--- src/rtl/testmasterslave11_source_pkg.sv ---
// Shared types for the testmasterslave11 source stage: the common 32-bit signed
// sample type and the source FSM's section encoding and parameter defaults.

package top_level_types;

    typedef logic signed [31:0] int32_t;

endpackage

package testmasterslave11_source_types;

    typedef enum logic [1:0] {
        sec_init  = 2'd0,
        sec_wait  = 2'd1,
        sec_accum = 2'd2,
        sec_emit  = 2'd3
    } Sections_src;

    localparam int signed DEF_THRESHOLD = 100;
    localparam int signed DEF_INIT_VAL  = 0;
    localparam int        DEF_CNT_W     = 8;

endpackage

--- src/rtl/testmasterslave11_source_if.sv ---
// Handshake bundle between the upstream producer, the source stage and the
// downstream consumer (s_in / s_in_sync / shared_in side).

interface testmasterslave11_source_if
    import top_level_types::*;
#(
    parameter int CNT_W = 8
);

    int32_t           b_in;
    logic             b_in_sync;
    logic             b_in_notify;
    int32_t           m_out;
    logic             m_out_sync;
    logic             shared_out;
    logic [CNT_W-1:0] txn_cnt;

    modport master (
        input  b_in,
        input  b_in_sync,
        output b_in_notify,
        output m_out,
        output m_out_sync,
        output shared_out,
        output txn_cnt
    );

    modport slave (
        output b_in,
        output b_in_sync,
        input  b_in_notify,
        input  m_out,
        input  m_out_sync,
        input  shared_out,
        input  txn_cnt
    );

endinterface

--- src/rtl/testmasterslave11_source.sv ---
// Source stage: takes one sample per round from a blocking handshake, keeps a
// running signed sum and emits it with a one-cycle strobe plus a threshold flag.

module testmasterslave11_source
    import top_level_types::*;
    import testmasterslave11_source_types::*;
#(
    parameter int signed THRESHOLD = DEF_THRESHOLD,
    parameter int signed INIT_VAL  = DEF_INIT_VAL,
    parameter int        CNT_W     = DEF_CNT_W
) (
    input logic                        clk,
    input logic                        rst,
    testmasterslave11_source_if.master bus
);

    Sections_src      section_q;
    int32_t           acc_q;
    int32_t           data_q;
    int32_t           m_out_q;
    logic             m_out_sync_q;
    logic             shared_out_q;
    logic [CNT_W-1:0] txn_cnt_q;

    // Ready comes straight from the section register so the upstream never
    // sees a combinational loop back through b_in_sync.
    assign bus.b_in_notify = (section_q == sec_wait);
    assign bus.m_out       = m_out_q;
    assign bus.m_out_sync  = m_out_sync_q;
    assign bus.shared_out  = shared_out_q;
    assign bus.txn_cnt     = txn_cnt_q;

    always_ff @(posedge clk or posedge rst) begin
        if (rst) begin
            section_q    <= sec_init;
            acc_q        <= INIT_VAL;
            data_q       <= '0;
            m_out_q      <= '0;
            m_out_sync_q <= 1'b0;
            shared_out_q <= 1'b0;
            txn_cnt_q    <= '0;
        end else begin
            m_out_sync_q <= 1'b0;
            case (section_q)
                sec_init: begin
                    section_q <= sec_wait;
                end
                sec_wait: begin
                    if (bus.b_in_sync) begin
                        data_q    <= bus.b_in;
                        section_q <= sec_accum;
                    end
                end
                sec_accum: begin
                    // A zero sample is a clear command rather than a no-op add.
                    if (data_q == 0) begin
                        acc_q <= INIT_VAL;
                    end else begin
                        acc_q <= acc_q + data_q;
                    end
                    section_q <= sec_emit;
                end
                sec_emit: begin
                    m_out_q      <= acc_q;
                    m_out_sync_q <= 1'b1;
                    shared_out_q <= (acc_q > THRESHOLD);
                    txn_cnt_q    <= CNT_W'(txn_cnt_q + 1'b1);
                    section_q    <= sec_wait;
                end
                default: begin
                    section_q <= sec_init;
                end
            endcase
        end
    end

endmodule
--- src/flat_wrapper.sv ---
// flat-port wrapper written by rule: the top's interface ports become plain ports
module testmasterslave11_source_flat import top_level_types::*; import testmasterslave11_source_types::*;
#(
    parameter int signed THRESHOLD = DEF_THRESHOLD,
    parameter int signed INIT_VAL  = DEF_INIT_VAL,
    parameter int        CNT_W     = DEF_CNT_W
)
  (clk, rst, bus_b_in, bus_b_in_sync, bus_b_in_notify, bus_m_out, bus_m_out_sync, bus_shared_out, bus_txn_cnt);
  testmasterslave11_source_if #(.CNT_W(CNT_W)) bus_i ();
  input logic clk;
  input logic rst;
  input wire logic [$bits(bus_i.b_in)-1:0] bus_b_in;
  input wire logic [$bits(bus_i.b_in_sync)-1:0] bus_b_in_sync;
  output wire logic [$bits(bus_i.b_in_notify)-1:0] bus_b_in_notify;
  output wire logic [$bits(bus_i.m_out)-1:0] bus_m_out;
  output wire logic [$bits(bus_i.m_out_sync)-1:0] bus_m_out_sync;
  output wire logic [$bits(bus_i.shared_out)-1:0] bus_shared_out;
  output wire logic [$bits(bus_i.txn_cnt)-1:0] bus_txn_cnt;
  assign bus_i.b_in = bus_b_in;
  assign bus_i.b_in_sync = bus_b_in_sync;
  assign bus_b_in_notify = bus_i.b_in_notify;
  assign bus_m_out = bus_i.m_out;
  assign bus_m_out_sync = bus_i.m_out_sync;
  assign bus_shared_out = bus_i.shared_out;
  assign bus_txn_cnt = bus_i.txn_cnt;
  testmasterslave11_source #(.THRESHOLD(THRESHOLD), .INIT_VAL(INIT_VAL), .CNT_W(CNT_W)) u_core (.clk(clk), .rst(rst), .bus(bus_i));
endmodule
--- config.mk ---
export PLATFORM = ihp-sg13g2
export DESIGN_NAME = testmasterslave11_source_flat
export DESIGN_NICKNAME = d
export VERILOG_FILES = /design/src/rtl/testmasterslave11_source_pkg.sv /design/src/rtl/testmasterslave11_source_if.sv /design/src/rtl/testmasterslave11_source.sv /design/src/flat_wrapper.sv
export SDC_FILE = /design/constraint.sdc
export NUM_CORES = 1
export LEC_CHECK = 0
export BUFFER_PORTS_ARGS = -buffer_cell sg13g2_buf_2
export CORE_MARGIN = 25
export CORE_UTILIZATION = 60
export CTS_BUF_LIST = sg13g2_buf_8
export DETAILED_ROUTE_END_ITERATION = 16
export MAX_ROUTING_LAYER = Metal4
export PLACE_DENSITY = 0.86
export SLEW_MARGIN = 15
export SYNTH_ARGS = -nofsm -noshare
export SYNTH_HDL_FRONTEND = slang
export SYNTH_SLANG_ARGS = --single-unit
export TNS_END_PERCENT = 50
--- constraint.sdc ---
create_clock -name clk -period 2.6 [get_ports clk]
set_input_delay 0.26 -clock clk [delete_from_list [all_inputs] [get_ports clk]]
set_output_delay 0.26 -clock clk [all_outputs]
set_load 0.01 [all_outputs]
==> results.json, run 1 <==
{
  "status": "complete, but fails checks",
  "violations": "max-fanout violations",
  "yosys.cell_types.count": 37,
  "post-synth-top-area-cell": "sg13g2_dfrbpq_1",
  "cts_max_level": 4,
  "drc": 0,
  "num-nets-final": 823,
  "ant_nets": 0,
  "max-clock-path-buffers": 2,
  "yosysWarningCount": 1,
  "vias_per_cell": 7.005,
  "cts_hold_buffers": 0,
  "synth_top_area_frac": 0.4566,
  "worstPathArrival_ns": 2.53,
  "p_leak_nw": 488.4,
  "fin_crit_share": 0.9318,
  "antenna_found_initial": 0,
  "report.final.hold_viol_count": 0,
  "nWellTaps": 0,
  "cells_taking_the_most_area_after_synthesis": "sg13g2_dfrbpq_1, sg13g2_mux2_1, sg13g2_o21ai_1",
  "post-place-cells": 769,
  "buffer_ports.inserted": 77,
  "routed-via-count": 5534,
  "dominantRegCellSynth": "sg13g2_dfrbpq_1",
  "synth.ff_latch_count": 108,
  "ir_worst_vdd_uv": 10910,
  "cts_tree": "done",
  "drv_cap": 0,
  "min_path_type": "input port to flip-flop",
  "dpl_cell_area_um2": 11900,
  "worst_slack_ns": 0.1774,
  "clock-root-buffer": "sg13g2_buf_8",
  "post_synthesis_cell_area_um2": 11590,
  "achievable-frequency_mhz": 412.8,
  "route.final.wire_length_um": 23250,
  "cts-buffers-inserted": 17,
  "drt_first_iter_violations": 460,
  "grt_setup_unrepaired": "false",
  "globalRouteOverflowTotal": 0,
  "post-cts-setup-buffers": 0,
  "first_global_vias": 5418,
  "standard_cell_rows": 36,
  "timing.final.setup_violations": 0,
  "actual_transition_at_the_worst_max_transition_pin_ns": 0.4125,
  "floorplan.initialDensity": 0.6160,
  "syn-instance-count": 707,
  "preCtsSetupSlack_ns": 0.2618,
  "floorplan.die.width_um": 189.0,
  "setup-tns-final_ns": 0,
  "grt_first_pass_wirelength_um": 36680,
  "worstSkewPairLatency_ns": 0.23,
  "final.hold.worst_slack_ns": 0.2195,
  "setup.worst_path.start_class": "flip-flop",
  "globalRouteTotalUtil": 0.1210,
  "crit_path_max_fanout": 8,
  "fp.dieH_um": 189.0,
  "dpl.hpwl_um": 18180,
  "io-pin-count": 78,
  "routabilityCongestion": 0.6573,
  "final_cells": 790,
  "drive_gt1_frac": 0.1380,
  "end_kind": "flip-flop",
  "antenna_cells": 0,
  "power_density_nw_per_um2": 585.5,
  "coreArea_um2": 18810,
  "synth.net_count": 742,
  "mostFrequentLayoutCell": "sg13g2_dfrbpq_1",
  "cts.clk_slew.worst_paths_ns": 0.04,
  "final_area_um2": 12320,
  "final-max-slew-violation-count": 0,
  "minimum_clock_period_after_layout_ns": 2.423,
  "layout_common_cells": "sg13g2_dfrbpq_1, sg13g2_o21ai_1, sg13g2_buf_2, sg13g2_nand2_1, sg13g2_buf_1",
  "clock_skew_ns": 0.004738,
  "first_pass_iters": 4,
  "clock_sink_count": 108,
  "req_time_crit_path_ns": 2.70,
  "wire_per_inst_um": 29.43,
  "grt_start_max_net_pins": 17,
  "post_cts_resize_count": 0,
  "criticalPathCategory": "flip-flop to flip-flop",
  "proportion_of_synthesized_chip_area_in_sequential_cells": 0.4566,
  "max_fanout_violation_count": 1,
  "die-area_um2": 35710,
  "synth.avg_cell_area_um2": 16.39,
  "slew-limit-headroom": 0.8355,
  "area.growth.synth_to_final_pct": 6.310
}
-- sequential cells by signal (all words and copies together), names as in the netlist --
| name | flops |
|---|---|
| u_core.acc_q | 32 |
| u_core.bus.m_out | 32 |
| u_core.data_q | 32 |
| u_core.bus.txn_cnt | 8 |
| u_core.section_q | 2 |
| u_core.bus.m_out_sync | 1 |
| u_core.bus.shared_out | 1 |
-- kinds of logic (layout without fill, tap and decap cells) --
kind of cell | count (synthesis) | count (layout) | synth area share
AOI/OAI and AO/OA | 158 | 158 | 0.1384
xor gates and xnor gates | 40 | 40 | 0.05010
buffers and inverters | 107 | 190 | 0.08533
DFF | 108 | 108 | 0.4566
muxes | 50 | 50 | 0.07844
and+or+nand+nor | 244 | 244 | 0.1912
-- synth_stat cells (3+ instances only) --
library cell and instances:
sg13g2_dfrbpq_1 108, sg13g2_o21ai_1 79, sg13g2_nand2_1 61, sg13g2_mux2_1 49, sg13g2_inv_1 40, sg13g2_nor2_1 40, sg13g2_buf_1 37, sg13g2_a21oi_1 36
sg13g2_xnor2_1 28, sg13g2_nor4_1 22, sg13g2_nand3_1 21, sg13g2_nor3_1 19, sg13g2_a21o_1 17, sg13g2_or3_1 16, sg13g2_or2_1 14, sg13g2_a221oi_1 13
sg13g2_buf_8 12, sg13g2_xor2_1 12, sg13g2_and2_1 11, sg13g2_buf_4 10, sg13g2_a22oi_1 9, sg13g2_nand4_1 8, sg13g2_buf_2 7, sg13g2_nand2b_1 7
sg13g2_nor2b_1 7, sg13g2_a21oi_2 4, sg13g2_nand3b_1 4, sg13g2_nor3_2 3
-- worst max-delay path, cell delays in order (launching register included) --
cell and delay (ns):
sg13g2_dfrbpq_1 0.28, sg13g2_xor2_1 0.23, sg13g2_nand3_1 0.13, sg13g2_a221oi_1 0.24, sg13g2_o21ai_1 0.14, sg13g2_and3_2 0.15
sg13g2_o21ai_1 0.21, sg13g2_a221oi_1 0.23, sg13g2_nor4_1 0.26, sg13g2_nor3_2 0.09, sg13g2_xor2_1 0.12, sg13g2_or3_1 0.15
sg13g2_o21ai_1 0.04
-- layer usage --
metal,vias to the layer above,track usage,routed length [um]
Metal5,-,-,0
Metal4,0,0.002103,1627
Metal3,308,0.1276,9785
Metal2,2542,0.2313,11840
Metal1,2684,-,-
-- path summary, 6_finish.rpt --
kind                                       from                   end  cells after the start  slack (ns)
max                            u_core.data_q[4]      u_core.acc_q[19]                     12        0.18
min                                bus_b_in[15]     u_core.data_q[15]                      2        0.22
max reg2reg                    u_core.data_q[4]      u_core.acc_q[19]                     12        0.18
min reg2reg                u_core.bus.m_out[15]  u_core.bus.m_out[15]                      2        0.28
max in group asynchronous                   rst  u_core.bus.m_out[11]                      4        1.64
min in group asynchronous                   rst  u_core.bus.m_out[30]                      2        0.42
-- area by class of cell --
class	instances	area [um^2]
clock inverters	4	21.77
flip-flops and latches	108	5291
multi-input cells	492	5309
repair buffers	128	1069
inverters	41	228.6
clock buffers	17	401.0
fillers	887	6492
-- per-stage QoR --
step,utilization,total power (W)
after floorplan,-,0.005734
after global placement,0.6324,0.006130
after detailed placement,0.6324,0.006300
after CTS,0.6549,0.007199
after global routing,0.6549,0.007624
final,0.6549,0.007213
-- report_power, final --
group          total, W  internal (W)  switching (W)
clock          0.000878      0.000482       0.000396
combinational   0.00260       0.00115        0.00145
sequential      0.00373       0.00318       0.000558
Power figures use the tool's default switching activity.
==> run 2: changes to the inputs <==
- CORE_UTILIZATION: 60 -> 41
- PLACE_DENSITY: 0.86 -> 0.63
- SETUP_SLACK_MARGIN: not set -> 0.3
==> run 2 against run 1 <==
Net effect: the flow still finishes with violations (max-fanout violations); final cell count grew 2.2%; sequential cell count unchanged; hold slack got worse by 0.0087 ns; largest cell class unchanged; sequential power about the same; die area rose by 33%; maximum frequency grew 10%; total power is 0.72% higher; clock power hardly changed.
==> results.json, run 2 (synthesized netlist as in run 1, its figures left out) <==
{
  "cts_tree": "done",
  "grt_start_max_net_pins": 17,
  "grt_first_pass_wirelength_um": 36500,
  "globalRouteOverflowTotal": 0,
  "timing.final.setup_violations": 0,
  "fp.dieH_um": 218.1,
  "final.hold.worst_slack_ns": 0.2108,
  "max-clock-path-buffers": 2,
  "num-nets-final": 840,
  "end_kind": "flip-flop",
  "max_fanout_violation_count": 1,
  "ant_nets": 0,
  "cts_hold_buffers": 0,
  "worstPathArrival_ns": 2.31,
  "floorplan.die.width_um": 218.1,
  "clock_skew_ns": 0.005963,
  "setup-tns-final_ns": 0,
  "first_pass_iters": 4,
  "floorplan.initialDensity": 0.4159,
  "final_area_um2": 12500,
  "final-max-slew-violation-count": 0,
  "standard_cell_rows": 44,
  "vias_per_cell": 6.542,
  "slew-limit-headroom": 0.8754,
  "area.growth.synth_to_final_pct": 7.860,
  "drv_cap": 0,
  "dpl_cell_area_um2": 11930,
  "mostFrequentLayoutCell": "sg13g2_dfrbpq_1",
  "antenna_cells": 0,
  "min_path_type": "input port to flip-flop",
  "first_global_vias": 5308,
  "cts_max_level": 4,
  "status": "complete, but fails checks",
  "wire_per_inst_um": 29.30,
  "fin_crit_share": 0.8438,
  "post-place-cells": 773,
  "coreArea_um2": 27860,
  "worst_slack_ns": 0.4060,
  "grt_setup_unrepaired": "false",
  "clock_sink_count": 108,
  "minimum_clock_period_after_layout_ns": 2.194,
  "routabilityCongestion": 0.6510,
  "setup.worst_path.start_class": "flip-flop",
  "die-area_um2": 47580,
  "cts-buffers-inserted": 17,
  "layout_common_cells": "sg13g2_dfrbpq_1, sg13g2_buf_2, sg13g2_o21ai_1, sg13g2_buf_1, sg13g2_nand2_1",
  "drive_gt1_frac": 0.1487,
  "buffer_ports.inserted": 77,
  "p_leak_nw": 1021,
  "req_time_crit_path_ns": 2.71,
  "power_density_nw_per_um2": 581.2,
  "drt_first_iter_violations": 277,
  "drc": 0,
  "actual_transition_at_the_worst_max_transition_pin_ns": 0.3125,
  "nWellTaps": 0,
  "final_cells": 807,
  "criticalPathCategory": "flip-flop to flip-flop",
  "io-pin-count": 78,
  "fillers": 1699,
  "clock-root-buffer": "sg13g2_buf_8",
  "report.final.hold_viol_count": 0,
  "route.final.wire_length_um": 23650,
  "dpl.hpwl_um": 18770,
  "antenna_found_initial": 0,
  "routed-via-count": 5279,
  "achievable-frequency_mhz": 455.8,
  "cts.clk_slew.worst_paths_ns": 0.03,
  "worstSkewPairLatency_ns": 0.24,
  "preCtsSetupSlack_ns": 0.3516,
  "globalRouteTotalUtil": 0.09169,
  "crit_path_max_fanout": 8,
  "violations": "max-fanout violations",
  "ir_worst_vdd_uv": 4143
}
## run 2: worst max-delay path, stage by stage, from the launching register on
cell and delay [ns]:
sg13g2_dfrbpq_2 0.23, sg13g2_xor2_1 0.19, sg13g2_nand3_1 0.13, sg13g2_a221oi_1 0.22
sg13g2_o21ai_1 0.13, sg13g2_and3_2 0.14, sg13g2_o21ai_1 0.19, sg13g2_a221oi_1 0.14
sg13g2_buf_2 0.14, sg13g2_nor4_2 0.19, sg13g2_nor3_2 0.08, sg13g2_xor2_1 0.11
sg13g2_or3_1 0.15, sg13g2_o21ai_1 0.04
## run 2: per-stage QoR
step | power (W) | util
after floorplan | 0.005725 | -
after global placement | 0.006195 | 0.4281
after detailed placement | 0.006299 | 0.4281
after CTS | 0.007195 | 0.4433
after global routing | 0.007719 | 0.4486
final | 0.007265 | 0.4486
## run 2: worst paths after layout
check                           cells after the start                 from  slack [ns]                   to
worst max-delay path                               13     u_core.data_q[4]        0.41     u_core.acc_q[19]
worst min-delay path                                2         bus_b_in[26]        0.21    u_core.data_q[26]
worst max register to register                     13     u_core.data_q[4]        0.41     u_core.acc_q[19]
worst min register to register                      2  u_core.bus.m_out[2]        0.28  u_core.bus.m_out[2]
max in group asynchronous                           5                  rst        1.54  u_core.bus.m_out[7]
min in group asynchronous                           2                  rst        0.29     u_core.acc_q[26]
## run 2: layer usage
layer   up-vias  routed length [um]  track usage  share of wire
Metal2     2412               12590       0.1660           0.53
Metal3      142               10230       0.1040           0.43
Metal4        0                 825     0.001655          0.035
Metal1     2725                   -            -              -
Metal5        -                   0            -              0
## run 2: layout make-up
class	count	area, um^2	share of cell area
multi-input cells	492	5352	0.4282
flip-flops and latches	108	5293	0.4234
repair buffers	145	1201	0.09610
clock buffers	17	401.0	0.03208
inverters	41	230.4	0.01844
clock inverters	4	21.77	0.001742
## run 2: timing repair
item / 4_1_cts / 5_1_grt
resized for setup: 0 / 5
hold endpoints to repair: 0 / 0
setup buffers: 0 / 13
setup endpoints to repair: 0 / 11
## run 2: power by group
group          switching (W)  internal [W]
Sequential          0.000545       0.00318
Combinational        0.00145       0.00122
Clock               0.000394      0.000482
